<file path="config.mk">
export PLATFORM = ihp-sg13g2
export DESIGN_NAME = mem_port_arbiter_flat
export DESIGN_NICKNAME = d
export VERILOG_FILES = /design/src/rtl/mem_port_arbiter_if.sv /design/src/rtl/mem_port_arbiter.sv /design/src/flat_wrapper.sv
export SDC_FILE = /design/constraint.sdc
export NUM_CORES = 1
export LEC_CHECK = 0
export BUFFER_PORTS_ARGS = -buffer_cell sg13g2_buf_4
export CORE_MARGIN = 25
export CORE_UTILIZATION = 25
export DETAILED_ROUTE_END_ITERATION = 10
export PLACE_DENSITY = 0.59
export SETUP_SLACK_MARGIN = 0.05
export SLEW_MARGIN = 20
export SYNTH_ARGS = -nofsm -noshare
export SYNTH_HDL_FRONTEND = slang
export SYNTH_SLANG_ARGS = --single-unit
</file>
<file path="constraint.sdc">
create_clock -name clk -period 0.99 [get_ports clk]
set_input_delay 0.099 -clock clk [delete_from_list [all_inputs] [get_ports clk]]
set_output_delay 0.099 -clock clk [all_outputs]
set_load 0.005 [all_outputs]
</file>
<file path="src/rtl/mem_port_arbiter_if.sv">
// mem_port_arbiter_if
// Bundles the signals of the shared memory port arbiter. The arbiter owns the
// outputs and uses the slave modport. The pipeline stages and the memory
// (or a testbench standing in for them) use the master modport.
//   IF side   : if_req, if_addr -> if_rdata, if_ready, stall_if
//   MEM side  : mem_rd, mem_wr, mem_addr, mem_wdata -> mem_rdata, mem_ready, stall_mem
//   Bus side  : bus_req, bus_we, bus_addr, bus_wdata, bus_err -> bus_rdata, bus_ack
interface mem_port_arbiter_if;
  logic        if_req;
  logic [31:0] if_addr;
  logic [31:0] if_rdata;
  logic        if_ready;
  logic        mem_rd;
  logic        mem_wr;
  logic [31:0] mem_addr;
  logic [31:0] mem_wdata;
  logic [31:0] mem_rdata;
  logic        mem_ready;
  logic        stall_if;
  logic        stall_mem;
  logic        bus_req;
  logic        bus_we;
  logic [31:0] bus_addr;
  logic [31:0] bus_wdata;
  logic [31:0] bus_rdata;
  logic        bus_ack;
  logic        bus_err;

  modport slave (
    input  if_req, if_addr, mem_rd, mem_wr, mem_addr, mem_wdata, bus_rdata, bus_ack,
    output if_rdata, if_ready, mem_rdata, mem_ready, stall_if, stall_mem,
           bus_req, bus_we, bus_addr, bus_wdata, bus_err
  );

  modport master (
    output if_req, if_addr, mem_rd, mem_wr, mem_addr, mem_wdata, bus_rdata, bus_ack,
    input  if_rdata, if_ready, mem_rdata, mem_ready, stall_if, stall_mem,
           bus_req, bus_we, bus_addr, bus_wdata, bus_err
  );
endinterface

</file>
<file path="src/rtl/mem_port_arbiter.sv">
// mem_port_arbiter
// Shares one external memory port between instruction fetch and the MEM-stage
// load/store. A request is sampled in IDLE, the winner is latched onto the bus
// with a registered req/ack handshake, and a one-cycle ready pulse is returned
// in RESP. MEM wins ties, except that IF is forced through after
// MAX_MEM_STREAK consecutive MEM grants made while IF was waiting.
// Ports:
//   clk     : single clock, rising edge
//   reset   : asynchronous, active-low
//   port_if : mem_port_arbiter_if.slave (requesters, stalls and memory bus)
// Parameters:
//   MAX_MEM_STREAK : MEM grants allowed while IF waits (1..15)
//   TIMEOUT_CYCLES : bus wait limit in cycles (1..65535), timeout build only
// Build option:
//   ARB_TIMEOUT_EN : when defined, an unanswered access is abandoned after
//                    TIMEOUT_CYCLES bus_req cycles. The requester gets ready
//                    with zero read data, and bus_err pulses. When undefined,
//                    the arbiter waits forever and bus_err is tied to 0.
module mem_port_arbiter #(
  parameter int unsigned MAX_MEM_STREAK = 4,
  parameter int unsigned TIMEOUT_CYCLES = 255
) (
  input logic            clk,
  input logic            reset,
  mem_port_arbiter_if.slave port_if
);

  if (MAX_MEM_STREAK < 1 || MAX_MEM_STREAK > 15 ||
      TIMEOUT_CYCLES < 1 || TIMEOUT_CYCLES > 65535) begin : g_param_range
    $error("mem_port_arbiter: parameter out of range");
  end

  typedef enum logic [1:0] {
    IDLE      = 2'd0,
    GRANT_IF  = 2'd1,
    GRANT_MEM = 2'd2,
    RESP      = 2'd3
  } state_t;

  localparam logic [3:0] STREAK_MAX = 4'(MAX_MEM_STREAK);

  state_t      state_r;
  logic [3:0]  streak_r;
  logic        bus_req_r;
  logic        bus_we_r;
  logic [31:0] bus_addr_r;
  logic [31:0] bus_wdata_r;
  logic [31:0] if_rdata_r;
  logic [31:0] mem_rdata_r;
  logic        if_ready_r;
  logic        mem_ready_r;

  logic        mem_req_s;
  logic        force_if_s;
  logic        timeout_s;

  assign mem_req_s  = port_if.mem_rd | port_if.mem_wr;
  // IF is forced once MEM has won STREAK_MAX times in a row against a waiting IF.
  assign force_if_s = port_if.if_req & (streak_r == STREAK_MAX);

`ifdef ARB_TIMEOUT_EN
  localparam logic [15:0] TIMEOUT_LAST = 16'(TIMEOUT_CYCLES - 1);
  logic [15:0] to_cnt_r;
  logic        bus_err_r;
  // The counter holds (cycles waited - 1), so the compare hits on the last allowed cycle.
  assign timeout_s       = (to_cnt_r == TIMEOUT_LAST);
  assign port_if.bus_err = bus_err_r;
`else
  assign timeout_s       = 1'b0;
  assign port_if.bus_err = 1'b0;
`endif

  // Arbitration FSM, bus handshake and registered requester outputs.
  always_ff @(posedge clk or negedge reset) begin
    if (!reset) begin
      state_r     <= IDLE;
      streak_r    <= 4'd0;
      bus_req_r   <= 1'b0;
      bus_we_r    <= 1'b0;
      bus_addr_r  <= 32'd0;
      bus_wdata_r <= 32'd0;
      if_rdata_r  <= 32'd0;
      mem_rdata_r <= 32'd0;
      if_ready_r  <= 1'b0;
      mem_ready_r <= 1'b0;
`ifdef ARB_TIMEOUT_EN
      to_cnt_r    <= 16'd0;
      bus_err_r   <= 1'b0;
`endif
    end else begin
      // Ready and error are single-cycle pulses; only the ack/timeout edge sets them.
      if_ready_r  <= 1'b0;
      mem_ready_r <= 1'b0;
`ifdef ARB_TIMEOUT_EN
      bus_err_r   <= 1'b0;
`endif
      case (state_r)
        IDLE: begin
          if (mem_req_s && !force_if_s) begin
            state_r     <= GRANT_MEM;
            bus_req_r   <= 1'b1;
            bus_we_r    <= port_if.mem_wr;  // rd and wr together behave as a store
            bus_addr_r  <= port_if.mem_addr;
            bus_wdata_r <= port_if.mem_wdata;
            streak_r    <= port_if.if_req ? (streak_r + 4'd1) : 4'd0;
`ifdef ARB_TIMEOUT_EN
            to_cnt_r    <= 16'd0;
`endif
          end else if (port_if.if_req) begin
            state_r     <= GRANT_IF;
            bus_req_r   <= 1'b1;
            bus_we_r    <= 1'b0;
            bus_addr_r  <= port_if.if_addr;
            bus_wdata_r <= 32'd0;
            streak_r    <= 4'd0;
`ifdef ARB_TIMEOUT_EN
            to_cnt_r    <= 16'd0;
`endif
          end else begin
            state_r <= IDLE;
          end
        end
        GRANT_IF, GRANT_MEM: begin
          if (port_if.bus_ack) begin
            // Ack wins over a coinciding timeout.
            bus_req_r <= 1'b0;
            state_r   <= RESP;
            if (state_r == GRANT_IF) begin
              if_rdata_r <= port_if.bus_rdata;
              if_ready_r <= 1'b1;
            end else begin
              mem_ready_r <= 1'b1;
              if (!bus_we_r) begin
                mem_rdata_r <= port_if.bus_rdata;
              end else begin
                mem_rdata_r <= mem_rdata_r;
              end
            end
          end else if (timeout_s) begin
            bus_req_r <= 1'b0;
            state_r   <= RESP;
`ifdef ARB_TIMEOUT_EN
            bus_err_r <= 1'b1;
`endif
            if (state_r == GRANT_IF) begin
              if_rdata_r <= 32'd0;
              if_ready_r <= 1'b1;
            end else begin
              mem_ready_r <= 1'b1;
              if (!bus_we_r) begin
                mem_rdata_r <= 32'd0;
              end else begin
                mem_rdata_r <= mem_rdata_r;
              end
            end
          end else begin
            state_r <= state_r;
`ifdef ARB_TIMEOUT_EN
            to_cnt_r <= to_cnt_r + 16'd1;
`endif
          end
        end
        // One dead cycle lets the completed requester drop its request before re-arbitration.
        RESP: begin
          state_r <= IDLE;
        end
        default: begin
          state_r   <= IDLE;
          bus_req_r <= 1'b0;
        end
      endcase
    end
  end

  assign port_if.bus_req   = bus_req_r;
  assign port_if.bus_we    = bus_we_r;
  assign port_if.bus_addr  = bus_addr_r;
  assign port_if.bus_wdata = bus_wdata_r;
  assign port_if.if_rdata  = if_rdata_r;
  assign port_if.mem_rdata = mem_rdata_r;
  assign port_if.if_ready  = if_ready_r;
  assign port_if.mem_ready = mem_ready_r;
  assign port_if.stall_if  = port_if.if_req & ~if_ready_r;
  assign port_if.stall_mem = mem_req_s & ~mem_ready_r;

endmodule
</file>
<file path="src/flat_wrapper.sv">
// flat-port wrapper written by rule: the top's interface ports become plain ports
module mem_port_arbiter_flat 
#(
  parameter int unsigned MAX_MEM_STREAK = 4,
  parameter int unsigned TIMEOUT_CYCLES = 255
)
  (clk, reset, port_if_if_req, port_if_if_addr, port_if_mem_rd, port_if_mem_wr, port_if_mem_addr, port_if_mem_wdata, port_if_bus_rdata, port_if_bus_ack, port_if_if_rdata, port_if_if_ready, port_if_mem_rdata, port_if_mem_ready, port_if_stall_if, port_if_stall_mem, port_if_bus_req, port_if_bus_we, port_if_bus_addr, port_if_bus_wdata, port_if_bus_err);
  mem_port_arbiter_if port_if_i ();
  input logic clk;
  input logic reset;
  input wire logic [$bits(port_if_i.if_req)-1:0] port_if_if_req;
  input wire logic [$bits(port_if_i.if_addr)-1:0] port_if_if_addr;
  input wire logic [$bits(port_if_i.mem_rd)-1:0] port_if_mem_rd;
  input wire logic [$bits(port_if_i.mem_wr)-1:0] port_if_mem_wr;
  input wire logic [$bits(port_if_i.mem_addr)-1:0] port_if_mem_addr;
  input wire logic [$bits(port_if_i.mem_wdata)-1:0] port_if_mem_wdata;
  input wire logic [$bits(port_if_i.bus_rdata)-1:0] port_if_bus_rdata;
  input wire logic [$bits(port_if_i.bus_ack)-1:0] port_if_bus_ack;
  output wire logic [$bits(port_if_i.if_rdata)-1:0] port_if_if_rdata;
  output wire logic [$bits(port_if_i.if_ready)-1:0] port_if_if_ready;
  output wire logic [$bits(port_if_i.mem_rdata)-1:0] port_if_mem_rdata;
  output wire logic [$bits(port_if_i.mem_ready)-1:0] port_if_mem_ready;
  output wire logic [$bits(port_if_i.stall_if)-1:0] port_if_stall_if;
  output wire logic [$bits(port_if_i.stall_mem)-1:0] port_if_stall_mem;
  output wire logic [$bits(port_if_i.bus_req)-1:0] port_if_bus_req;
  output wire logic [$bits(port_if_i.bus_we)-1:0] port_if_bus_we;
  output wire logic [$bits(port_if_i.bus_addr)-1:0] port_if_bus_addr;
  output wire logic [$bits(port_if_i.bus_wdata)-1:0] port_if_bus_wdata;
  output wire logic [$bits(port_if_i.bus_err)-1:0] port_if_bus_err;
  assign port_if_i.if_req = port_if_if_req;
  assign port_if_i.if_addr = port_if_if_addr;
  assign port_if_i.mem_rd = port_if_mem_rd;
  assign port_if_i.mem_wr = port_if_mem_wr;
  assign port_if_i.mem_addr = port_if_mem_addr;
  assign port_if_i.mem_wdata = port_if_mem_wdata;
  assign port_if_i.bus_rdata = port_if_bus_rdata;
  assign port_if_i.bus_ack = port_if_bus_ack;
  assign port_if_if_rdata = port_if_i.if_rdata;
  assign port_if_if_ready = port_if_i.if_ready;
  assign port_if_mem_rdata = port_if_i.mem_rdata;
  assign port_if_mem_ready = port_if_i.mem_ready;
  assign port_if_stall_if = port_if_i.stall_if;
  assign port_if_stall_mem = port_if_i.stall_mem;
  assign port_if_bus_req = port_if_i.bus_req;
  assign port_if_bus_we = port_if_i.bus_we;
  assign port_if_bus_addr = port_if_i.bus_addr;
  assign port_if_bus_wdata = port_if_i.bus_wdata;
  assign port_if_bus_err = port_if_i.bus_err;
  mem_port_arbiter #(.MAX_MEM_STREAK(MAX_MEM_STREAK), .TIMEOUT_CYCLES(TIMEOUT_CYCLES)) u_core (.clk(clk), .reset(reset), .port_if(port_if_i));
endmodule
</file>
<file path="ihp-sg13g2_excerpts/config.mk">
# Excerpt of ihp-sg13g2/config.mk
# The design's config.mk overrides what is set with ?=.
export DONT_USE_CELLS += \
sg13g2_lgcp_1 \
sg13g2_sighold \
sg13g2_slgcp_1 \
sg13g2_dfrbp_2
export MIN_ROUTING_LAYER    ?= Metal2
export MAX_ROUTING_LAYER    ?= Metal5
</file>
<file path="ihp-sg13g2_excerpts/tech.lef">
# Excerpt of ihp-sg13g2/lef/sg13g2_tech.lef
LAYER Metal1
  TYPE ROUTING ;
  DIRECTION HORIZONTAL ;
  PITCH 0.42 ;
  WIDTH 0.16 ;
END Metal1
LAYER Metal2
  TYPE ROUTING ;
  DIRECTION VERTICAL ;
  PITCH 0.48 ;
  WIDTH 0.20 ;
END Metal2
LAYER Metal3
  TYPE ROUTING ;
  DIRECTION HORIZONTAL ;
  PITCH 0.42 ;
  WIDTH 0.20 ;
END Metal3
LAYER Metal4
  TYPE ROUTING ;
  DIRECTION VERTICAL ;
  PITCH 0.48 ;
  WIDTH 0.20 ;
END Metal4
LAYER Metal5
  TYPE ROUTING ;
  DIRECTION HORIZONTAL ;
  PITCH 0.42 ;
  WIDTH 0.20 ;
END Metal5
# Excerpt of ihp-sg13g2/lef/sg13g2_stdcell.lef
SITE CoreSite
  CLASS CORE ;
  SIZE 0.48 BY 3.78 ;
END CoreSite
</file>
<file path="ihp-sg13g2_excerpts/setRC.tcl">
# Excerpt of ihp-sg13g2/setRC.tcl
# Resistance in kohm and capacitance in pF, per um of wire. Final timing uses extracted values instead.
set_layer_rc -layer Metal2 -resistance 2.53519E-03 -capacitance 1.69121E-04
set_layer_rc -layer Metal3 -resistance 1.54329E-03 -capacitance 1.82832E-04
set_layer_rc -layer Metal4 -resistance 6.31424E-04 -capacitance 1.66454E-04
set_layer_rc -layer Metal5 -resistance 6.84051E-04 -capacitance 8.57431E-05
set_wire_rc -signal -resistance 2.07259E-03 -capacitance 1.73072E-04
set_wire_rc -clock -resistance 2.48603E-03 -capacitance 1.44812E-04
</file>
<file path="ihp-sg13g2_excerpts/cells.lib">
/* An excerpt, not the whole library; the values are those that the flow read. Cells: for some kinds
   of gate, the type with the most total area after synthesis. Some cells of the worst setup path
   after layout are included. Delay tables are given for some arcs of that path, cut to the rows and
   columns near its slews and loads. Of an arc's conditions, only those that set its delay on the
   path are kept. Further tables are examples, with their first few index points only. Everything
   else is left out. */
/* ihp-sg13g2/lib/sg13g2_stdcell_typ_1p20V_25C.lib */
library (sg13g2_stdcell_typ_1p20V_25C) {
  delay_model : table_lookup;
  capacitive_load_unit (1,pf);
  leakage_power_unit : "1pW";
  time_unit : "1ns";
  voltage_unit : "1V";
  nom_temperature : 25;
  nom_voltage : 1.2;
  operating_conditions (sg13g2_stdcell_typ_1p20V_25C) {
    process : 1;
    temperature : 25;
    voltage : 1.2;
  }
  power_lut_template (POWER_7x7ds1) {
    variable_1 : input_transition_time;
    variable_2 : total_output_net_capacitance;
  }
  lu_table_template (TIMING_DELAY_7x7ds1) {
    variable_1 : input_net_transition;
    variable_2 : total_output_net_capacitance;
  }
  power_lut_template (passive_POWER_7x1ds1) {
    variable_1 : input_transition_time;
  }
  cell (sg13g2_buf_2) {
    area : 9.072;
    pin (X) {
      direction : "output";
      function : "A";
      timing () {
        related_pin : "A";
        timing_sense : positive_unate;
        timing_type : combinational;
        cell_rise (TIMING_DELAY_7x7ds1) {
          index_1 ("0.0186, 0.0966");
          index_2 ("0.001, 0.0468");
          values ( \
            "0.0560683, 0.126202", \
            "0.0935084, 0.164723" \
          );
        }
      }
    }
    pin (A) {
      direction : "input";
      capacitance : 0.00261926;
    }
  }
  cell (sg13g2_dfrbpq_1) {
    area : 48.9888;
    cell_leakage_power : 510.516;
    pin (Q) {
      direction : "output";
      function : "IQ";
    }
    pin (CLK) {
      direction : "input";
      capacitance : 0.00276968;
      internal_power () {
        rise_power (passive_POWER_7x1ds1) {
          index_1 ("0.0186, 0.0966, 0.174");
          values ( \
            "0.0110468, 0.0106605, 0.0106869" \
          );
        }
      }
    }
    pin (D) {
      direction : "input";
      capacitance : 0.00141962;
    }
    pin (RESET_B) {
      direction : "input";
      capacitance : 0.00508666;
    }
    ff (IQ,IQN) {
      clear : "RESET_B'";
      clocked_on : "CLK";
      next_state : "D";
    }
  }
  cell (sg13g2_dfrbpq_2) {
    area : 50.8032;
    pin (Q) {
      direction : "output";
      function : "IQ";
      timing () {
        related_pin : "CLK";
        timing_sense : non_unate;
        timing_type : rising_edge;
        cell_rise (TIMING_DELAY_7x7ds1) {
          index_1 ("0.0186, 0.0966");
          index_2 ("0.001, 0.0468, 0.078");
          values ( \
            "0.167479, 0.239245, 0.282804", \
            "0.205028, 0.276785, 0.320311" \
          );
        }
      }
    }
    pin (CLK) {
      direction : "input";
      capacitance : 0.00277906;
    }
    pin (D) {
      direction : "input";
      capacitance : 0.00142328;
    }
    pin (RESET_B) {
      direction : "input";
      capacitance : 0.00513072;
    }
    ff (IQ,IQN) {
      clear : "RESET_B'";
      clocked_on : "CLK";
      next_state : "D";
    }
  }
  cell (sg13g2_inv_1) {
    area : 5.4432;
    cell_leakage_power : 63.0032;
    pin (Y) {
      direction : "output";
      function : "!(A)";
    }
    pin (A) {
      direction : "input";
      capacitance : 0.00286745;
    }
  }
  cell (sg13g2_mux2_1) {
    area : 18.144;
    cell_leakage_power : 246.339;
    pin (X) {
      direction : "output";
      function : "(!S*A0)+(S*A1)";
      timing () {
        related_pin : "S";
        timing_sense : negative_unate;
        timing_type : combinational;
        when : "(A0 * !A1)";
        cell_fall (TIMING_DELAY_7x7ds1) {
          index_1 ("0.0186, 0.0966");
          index_2 ("0.001, 0.0234");
          values ( \
            "0.138607, 0.204684", \
            "0.171992, 0.237997" \
          );
        }
      }
      internal_power () {
        related_pin : "S";
        rise_power (POWER_7x7ds1) {
          index_1 ("0.0186, 0.0966, 0.174");
          index_2 ("0.001, 0.0234");
          values ( \
            "0.00907677, 0.00945737", \
            "0.00898543, 0.00934673", \
            "0.00895423, 0.00924473" \
          );
        }
      }
    }
    pin (A0) {
      direction : "input";
      capacitance : 0.00278055;
    }
    pin (A1) {
      direction : "input";
      capacitance : 0.00288461;
    }
    pin (S) {
      direction : "input";
      capacitance : 0.00505031;
    }
  }
  cell (sg13g2_nand3b_1) {
    area : 12.7008;
    pin (Y) {
      direction : "output";
      function : "!(!A_N*B*C)";
      timing () {
        related_pin : "C";
        timing_sense : negative_unate;
        timing_type : combinational;
        cell_fall (TIMING_DELAY_7x7ds1) {
          index_1 ("0.0186, 0.0966");
          index_2 ("0.001, 0.0234");
          values ( \
            "0.0602347, 0.196311", \
            "0.0852217, 0.226951" \
          );
        }
      }
    }
    pin (A_N) {
      direction : "input";
      capacitance : 0.00222256;
    }
    pin (B) {
      direction : "input";
      capacitance : 0.00297309;
    }
    pin (C) {
      direction : "input";
      capacitance : 0.00298984;
    }
  }
  cell (sg13g2_o21ai_1) {
    area : 9.072;
    cell_leakage_power : 126.64;
    pin (Y) {
      direction : "output";
      function : "!((A1+A2)*B1)";
    }
    pin (A1) {
      direction : "input";
      capacitance : 0.00337155;
    }
    pin (A2) {
      direction : "input";
      capacitance : 0.0033406;
    }
    pin (B1) {
      direction : "input";
      capacitance : 0.00320963;
    }
  }
}
</file>
After elaboration in Yosys (flattened, before gate mapping) --
Index checks and enable logic that the tools add are counted.
Storage, ports and cells: register bits after elaboration 138, input bits 134, output and inout port bits 135, logic and storage cells 63
Operators by class: $add $sub $neg 1, eq/ne operators 6, multiplexer cells 28, bitwise gates (word level) 8, reduce and logical (&&, ||, !) cells 10
Operator list (number):
- two-way mux 32 bit | 9
- two-way mux 1 bit | 12
- two-way mux 4 bit | 3
- case mux 2 bit (3 select lines) | 1
- AND reduction 3 bit | 2
- adder 4 x 1 -> 4 bit (second input constant) | 1
- == test 2 bit (second input constant) | 2
- == test 4 x 3 -> 1 bit (second input constant) | 1
- two-way mux 2 bit | 2
- NOT 1 bit | 4
- AND reduction 4 bit | 1
- nonzero test 2 bit | 2
- bitwise AND 1 bit | 3
- inequality test 3 x 2 -> 1 bit (second input constant) | 1
- == test 2 x 1 -> 1 bit (second input constant) | 1
- logical NOT 2 bit | 1
- inequality test 2 bit (second input constant) | 1
- case mux 1 bit (2 select lines) | 1
- AND reduction 2 bit | 1
- OR reduction 2 bit | 1
- logical AND 1 bit | 1
- logical NOT 1 bit | 1
- bitwise OR 1 bit | 1

Longest topological paths before layout --
word-level depth 6, depth in mapped cells 8, mapped depth without buffers 4

Worst setup path before layout --
No wires, ideal clock.
kind flip-flop to flip-flop, start reg u_core.state_r[0], end reg u_core.mem_rdata_r[10] (netlist: u_core.port_if.mem_rdata[10]), library setup time 122 ps, arrival 880 ps, data required time 868 ps, path slack -12 ps, stages on the path, launching flop included 6, period minus slack after synthesis 1002 ps, cells stage by stage dfrbpq_1 > buf_16 > nand3b_1 > nor2_2 > buf_8 > mux2_1
On the way: cells in the longest elaborated chain, start to end 3, elaborated cells between the ends (all ways) 5, those cells by class eq/ne (2); bitwise (1); reduce/logical (2)
Ends and longest elaborated chain:
- from (decl) | line mem_port_arbiter.sv:42 | state_t state_r;
- from (signal assigned) | line mem_port_arbiter.sv:157 | state_r <= state_r;
- == test 2 x 1 -> 1 bit / == test 2 bit (equally long branches) | line mem_port_arbiter.sv:97, mem_port_arbiter.sv:128
- OR reduction 2 bit / NOT 1 bit (equally long branches)
- AND reduction 4 bit (no source line) (*)
- to (signal assigned) | line mem_port_arbiter.sv:134 | mem_rdata_r <= port_if.bus_rdata;
- to (signal assigned) | line mem_port_arbiter.sv:136 | mem_rdata_r <= mem_rdata_r;
- to (signal assigned) | line mem_port_arbiter.sv:153 | mem_rdata_r <= mem_rdata_r;
- to (decl) | line mem_port_arbiter.sv:49 | logic [31:0] mem_rdata_r;
Mark *: on every way between the ends. The rest lies on a longest branch, timed or not. A chain may end at the register's enable or synchronous reset.

Worst setup path in the final report --
start reg u_core.state_r[1], end reg u_core.mem_rdata_r[4] (netlist: u_core.port_if.mem_rdata[4])
Same word-level chain as after synthesis.

Use of the excerpt's cells after synthesis --
Cells by type:
- dfrbpq_1 | number 138, area of all instances 6760.5 um^2
- mux2_1 | number 62, area of all instances 1124.9 um^2
- o21ai_1 | number 73, area of all instances 662.3 um^2
- inv_1 | number 69, area of all instances 375.6 um^2
- buf_2 | number 14, area of all instances 127.0 um^2
- nand3b_1 | number 1, area of all instances 12.7 um^2
- types not in the excerpt (19) | number 190, area of all instances 2025.5 um^2
- all cells | number 547, area of all instances 11088.4 um^2

Worst setup path after layout, arc by arc --
Extracted parasitics: loads include the wires, and delays are computed at the effective capacitance, not at the whole load.
Launch: kind flip-flop to flip-flop, launch clock arrival 0.3672 ns
Arcs:
- dfrbpq_2 | timing arc CLK to Q, transitions rise to rise, input wire delay 0.0000 ns, input slew 0.0238 ns, load capacitance 0.0146 pF, arc delay 0.1912 ns, output arrival 0.5584 ns
- buf_2 | timing arc A to X, transitions rise to rise, input wire delay 0.0002 ns, input slew 0.0428 ns, load capacitance 0.0180 pF, arc delay 0.0936 ns, output arrival 0.6522 ns
- nand3b_1 | timing arc C to Y, transitions rise to fall, input wire delay 0.0003 ns, input slew 0.0472 ns, load capacitance 0.0119 pF, arc delay 0.1367 ns, output arrival 0.7892 ns
- nor2_2 | timing arc A to Y, transitions fall to rise, input wire delay 0.0002 ns, input slew 0.1210 ns, load capacitance 0.0118 pF, arc delay 0.1039 ns, output arrival 0.8933 ns
- buf_8 | timing arc A to X, transitions rise to rise, input wire delay 0.0001 ns, input slew 0.0728 ns, load capacitance 0.0775 pF, arc delay 0.1109 ns, output arrival 1.0043 ns
- buf_4 | timing arc A to X, transitions rise to rise, input wire delay 0.0024 ns, input slew 0.0520 ns, load capacitance 0.0274 pF, arc delay 0.1104 ns, output arrival 1.1171 ns
- mux2_1 | timing arc S to X, transitions rise to fall, input wire delay 0.0003 ns, input slew 0.0438 ns, load capacitance 0.0045 pF, arc delay 0.1598 ns, output arrival 1.2772 ns
End of the path: arrival 1.2772 ns, data required time 1.2476 ns, path slack -0.0296 ns

==> summary.md <==
| Metric | Value |
|---|---|
| Result of the run | finished with violations |
| Violations in the final reports | fanout limit, setup timing |
| Port bufs | 267 |
| Shortest period the worst path allows | 1.020 ns |
| Unrepaired setup endpoints after global routing | true |
| Top Ports | 269 |
| Worst Path Required | 1.25 ns |
| Die width | 260.6 um |
| Cell Rows | 55 |
| Synthesized-area fraction occupied by ao, oa, aoi and oai cells | 12.13% |
| Arrival time at the worst endpoint | 1.28 ns |
| Placed wire-length estimate | 26010 um |
| Fraction of final layout cells with drive strength greater than 1 | 40.26% |
| Portion of synthesized cell area occupied by the leading cell type | 60.97% |
| Final hold violations | 0 |
| Element type at the critical path end | register |
| Dominant synthesized flop cell | sg13g2_dfrbpq_1 |
| Clock latency on the worst-skew pair | 0.38 ns |
| Maximum number of pins on one net before global-route repair | 17 |
| Initial DRT Pass Iterations | 4 |
| Final Hold Slack | 0.01634 ns |
| Commonest cells in the netlist | 138 x sg13g2_dfrbpq_1, 73 x sg13g2_o21ai_1, 69 x sg13g2_inv_1 |
| Worst rel slew slack | 90.85% |
| Setup slack after placement | -0.04798 ns |
| Post-Route WL | 35260 um |
| Main combinational cell family by area after synthesis | compound AO/OA/AOI/OAI gates |
| Maximum clock skew at final layout | 0.01847 ns |
| Clock buffers created by TritonCTS | 49 |
| H-tree levels | 5 |
| Total count of max-transition violations in the final report | 0 |
| Total inserted antenna cells | 0 |
| Worst Slack Setup Final | -0.02960 ns |
| Clock-pin slew of the registers on the worst-case setup and hold paths | 0.03 ns |
| Post-route ant nets | 0 |
| Via count of the first global-routing pass | 6437 |
| Power per cell area | 1400 nW/um^2 |
| Final worst path period share | 103.0% |
| Global placement routability congestion | 0.5898 |
| Class of the tightest hold or removal check | input port to register |
| Overall die height | 260.6 um |
| Total global-route track usage | 6.719% |
| Clock sinks | 138 |
| Post-synth net total | 681 |
| Overall overflow remaining after global route | 0 |
| Average wire length per cell after detail routing | 32.41 um |
| Pins over their fanout limit | 1 |
| Kind of launch point of the worst setup path | register |
| Multiplexer share of the synthesized area | 10.51% |
| Synthesized-area fraction occupied by and/or/nand/nor cells | 6.889% |
| Routed via count divided by cell count | 5.370 |
| # nets final | 1213 |
| Cell count after synthesis | 547 |
| Leakage power of the design | 1717 nW |
| Ys Warns | 1 |
| Iteration-0 DRC count of the detailed router | 277 |
| Mapped cell area | 11090 sq um |
| Clock root buffer | sg13g2_buf_8 |
| Maximum clock insertion buffer count | 3 |
| TritonCTS clock tree | built |
| Syn_area_per_cell | 20.27 sq um |
| Final Core Density | 46.27% |
| Count of vias placed by the detailed router | 5843 |
| Cell taking the most area after synthesis | sg13g2_dfrbpq_1 |
| Crit-path max FO | 8 |
| Cell types with the largest area share after synthesis | sg13g2_dfrbpq_1 61%, sg13g2_mux2_1 10%, sg13g2_o21ai_1 6.0% |
| Max capacitance violation total | 0 |
| Fraction of synthesized cell area in xor and xnor cells | 0% |
| Post-synthesis to final-layout area growth | 81.97% |
| Die area | 67920 sq um |
| Antenna violations before repair | 0 |
| Netlist cell types | 25 |
| Slew at the pin closest to its max-slew limit | 0.2293 ns |
| DRC errors left | 0 |
| Critical path start-end classification | register to register |
| Flops & latches, synth | 138 |
| Most frequent cell after synthesis | sg13g2_dfrbpq_1 |
| Final count of negative-setup-slack endpoints | 43 |
| Tapcell count | 0 |
| Max rail drop VDD | 28.96 mV |
| Sequential cell area fraction in the yosys report | 60.97% |
| Fmax | 0.9808 GHz |
| Global-route wire length before repair | 51240 um |
| Floorplan Core Area | 43610 sq um |
| Initial core utilization | 25.43% |
==> critical path, cell delays in order, from the launching register on <==
cell	delay, ns
sg13g2_dfrbpq_2	0.19
sg13g2_buf_2	0.09
sg13g2_nand3b_1	0.14
sg13g2_nor2_2	0.10
sg13g2_buf_8	0.11
sg13g2_buf_4	0.11
sg13g2_mux2_1	0.16
==> area by class of cell <==
class / instances / area, sq um
Fill cell: 2374 / 23430
Timing Repair Buffer: 523 / 8043
Sequential cell: 138 / 6768
Multi-Input combinational cell: 297 / 3417
Clock buffer: 50 / 1511
Inverter: 69 / 379.2
Clock inverter: 10 / 54.43
Tie cell: 1 / 7.258
==> power by group <==
part           total, mW  switching, mW  internal (mW)
Clock               6.92           2.09           4.83
Combinational       9.08           3.31           5.77
Sequential          12.3           1.02           11.2
Total               28.3           6.42           21.8
==> path summary, 6_finish.rpt <==
check                                               to  cells past startpoint  slack [ns]                        start
max                        u_core.port_if.mem_rdata[4]                      6       -0.03            u_core.state_r[1]
min                        u_core.port_if.bus_addr[19]                      4        0.02         port_if_mem_addr[19]
max reg2reg                u_core.port_if.mem_rdata[4]                      6       -0.03            u_core.state_r[1]
min reg2reg                u_core.port_if.bus_wdata[6]                      2        0.28  u_core.port_if.bus_wdata[6]
max in group asynchronous  u_core.port_if.bus_wdata[9]                      4        0.18                        reset
min in group asynchronous  u_core.port_if.if_rdata[24]                      2        0.36                        reset
==> through the flow <==
step / setup TNS [ns] / cells / cell area (sq um) / power, mW
after floorplan: -0.03945 / 547 / 11090 / 15.21
after global placement: 0 / 880 / 15560 / 19.98
after detailed placement: -1.368 / 880 / 15560 / 20.06
after CTS: 0 / 1067 / 19240 / 27.57
after global routing: -5.397 / 1088 / 20180 / 29.58
final: -0.4675 / 1088 / 20180 / 28.26
==> sequential cells by signal, summed over array words and instances (netlist names) <==
register	flops
u_core.port_if.mem_ready	1
u_core.port_if.bus_wdata	32
u_core.port_if.bus_we	1
u_core.port_if.if_ready	1
u_core.port_if.bus_addr	32
u_core.streak_r	4
u_core.state_r	2
u_core.port_if.mem_rdata	32
u_core.port_if.bus_req	1
u_core.port_if.if_rdata	32
==> cell families (layout without fill, tap and decap cells) <==
kind of cell	count (synthesis)	count (layout)
AND/OR/NAND/NOR	91	91
AO/OA/AOI/OAI	142	142
flip-flops	138	138
buffers and inverters	111	652
other	1	1
multiplexers	64	64
==> layout by cell type (no fill, tap or decap), drive strengths merged <==
master       synthesis  layout
nand2b               1       1
nor2                 5       5
nand3b               1       1
inv                 69      79
or2                  1       1
nand2               40      40
dfrbpq             138     138
o21ai               73      73
a21oi               37      37
dlygate4sd3          0     123
nor4                 3       3
nor2b                1       1
tielo                1       1
buf                 42     450
nand4                1       1
a22oi               32      32
mux2                64      64
and4                 1       1
and2                32      32
nand3                5       5
==> per-layer routing <==
| metal | wire, um | track usage [%] |
|---|---|---|
| Metal5 | 0 | 0 |
| Metal3 | 16850 | 11.71 |
| Metal2 | 17760 | 15.39 |
| Metal4 | 655 | 0.1133 |
==> what timing repair did <==
| action | CTS | global route |
|---|---|---|
| endpoints found under the hold margin | 131 | 5 |
| gates resized for setup | 22 | 82 |
| hold buffers | 118 | 5 |
| endpoints found under the setup margin | 92 | 96 |
| setup buffers | 9 | 19 |
| pin swaps | 7 | 28 |
(Power assumes the default switching activity.)
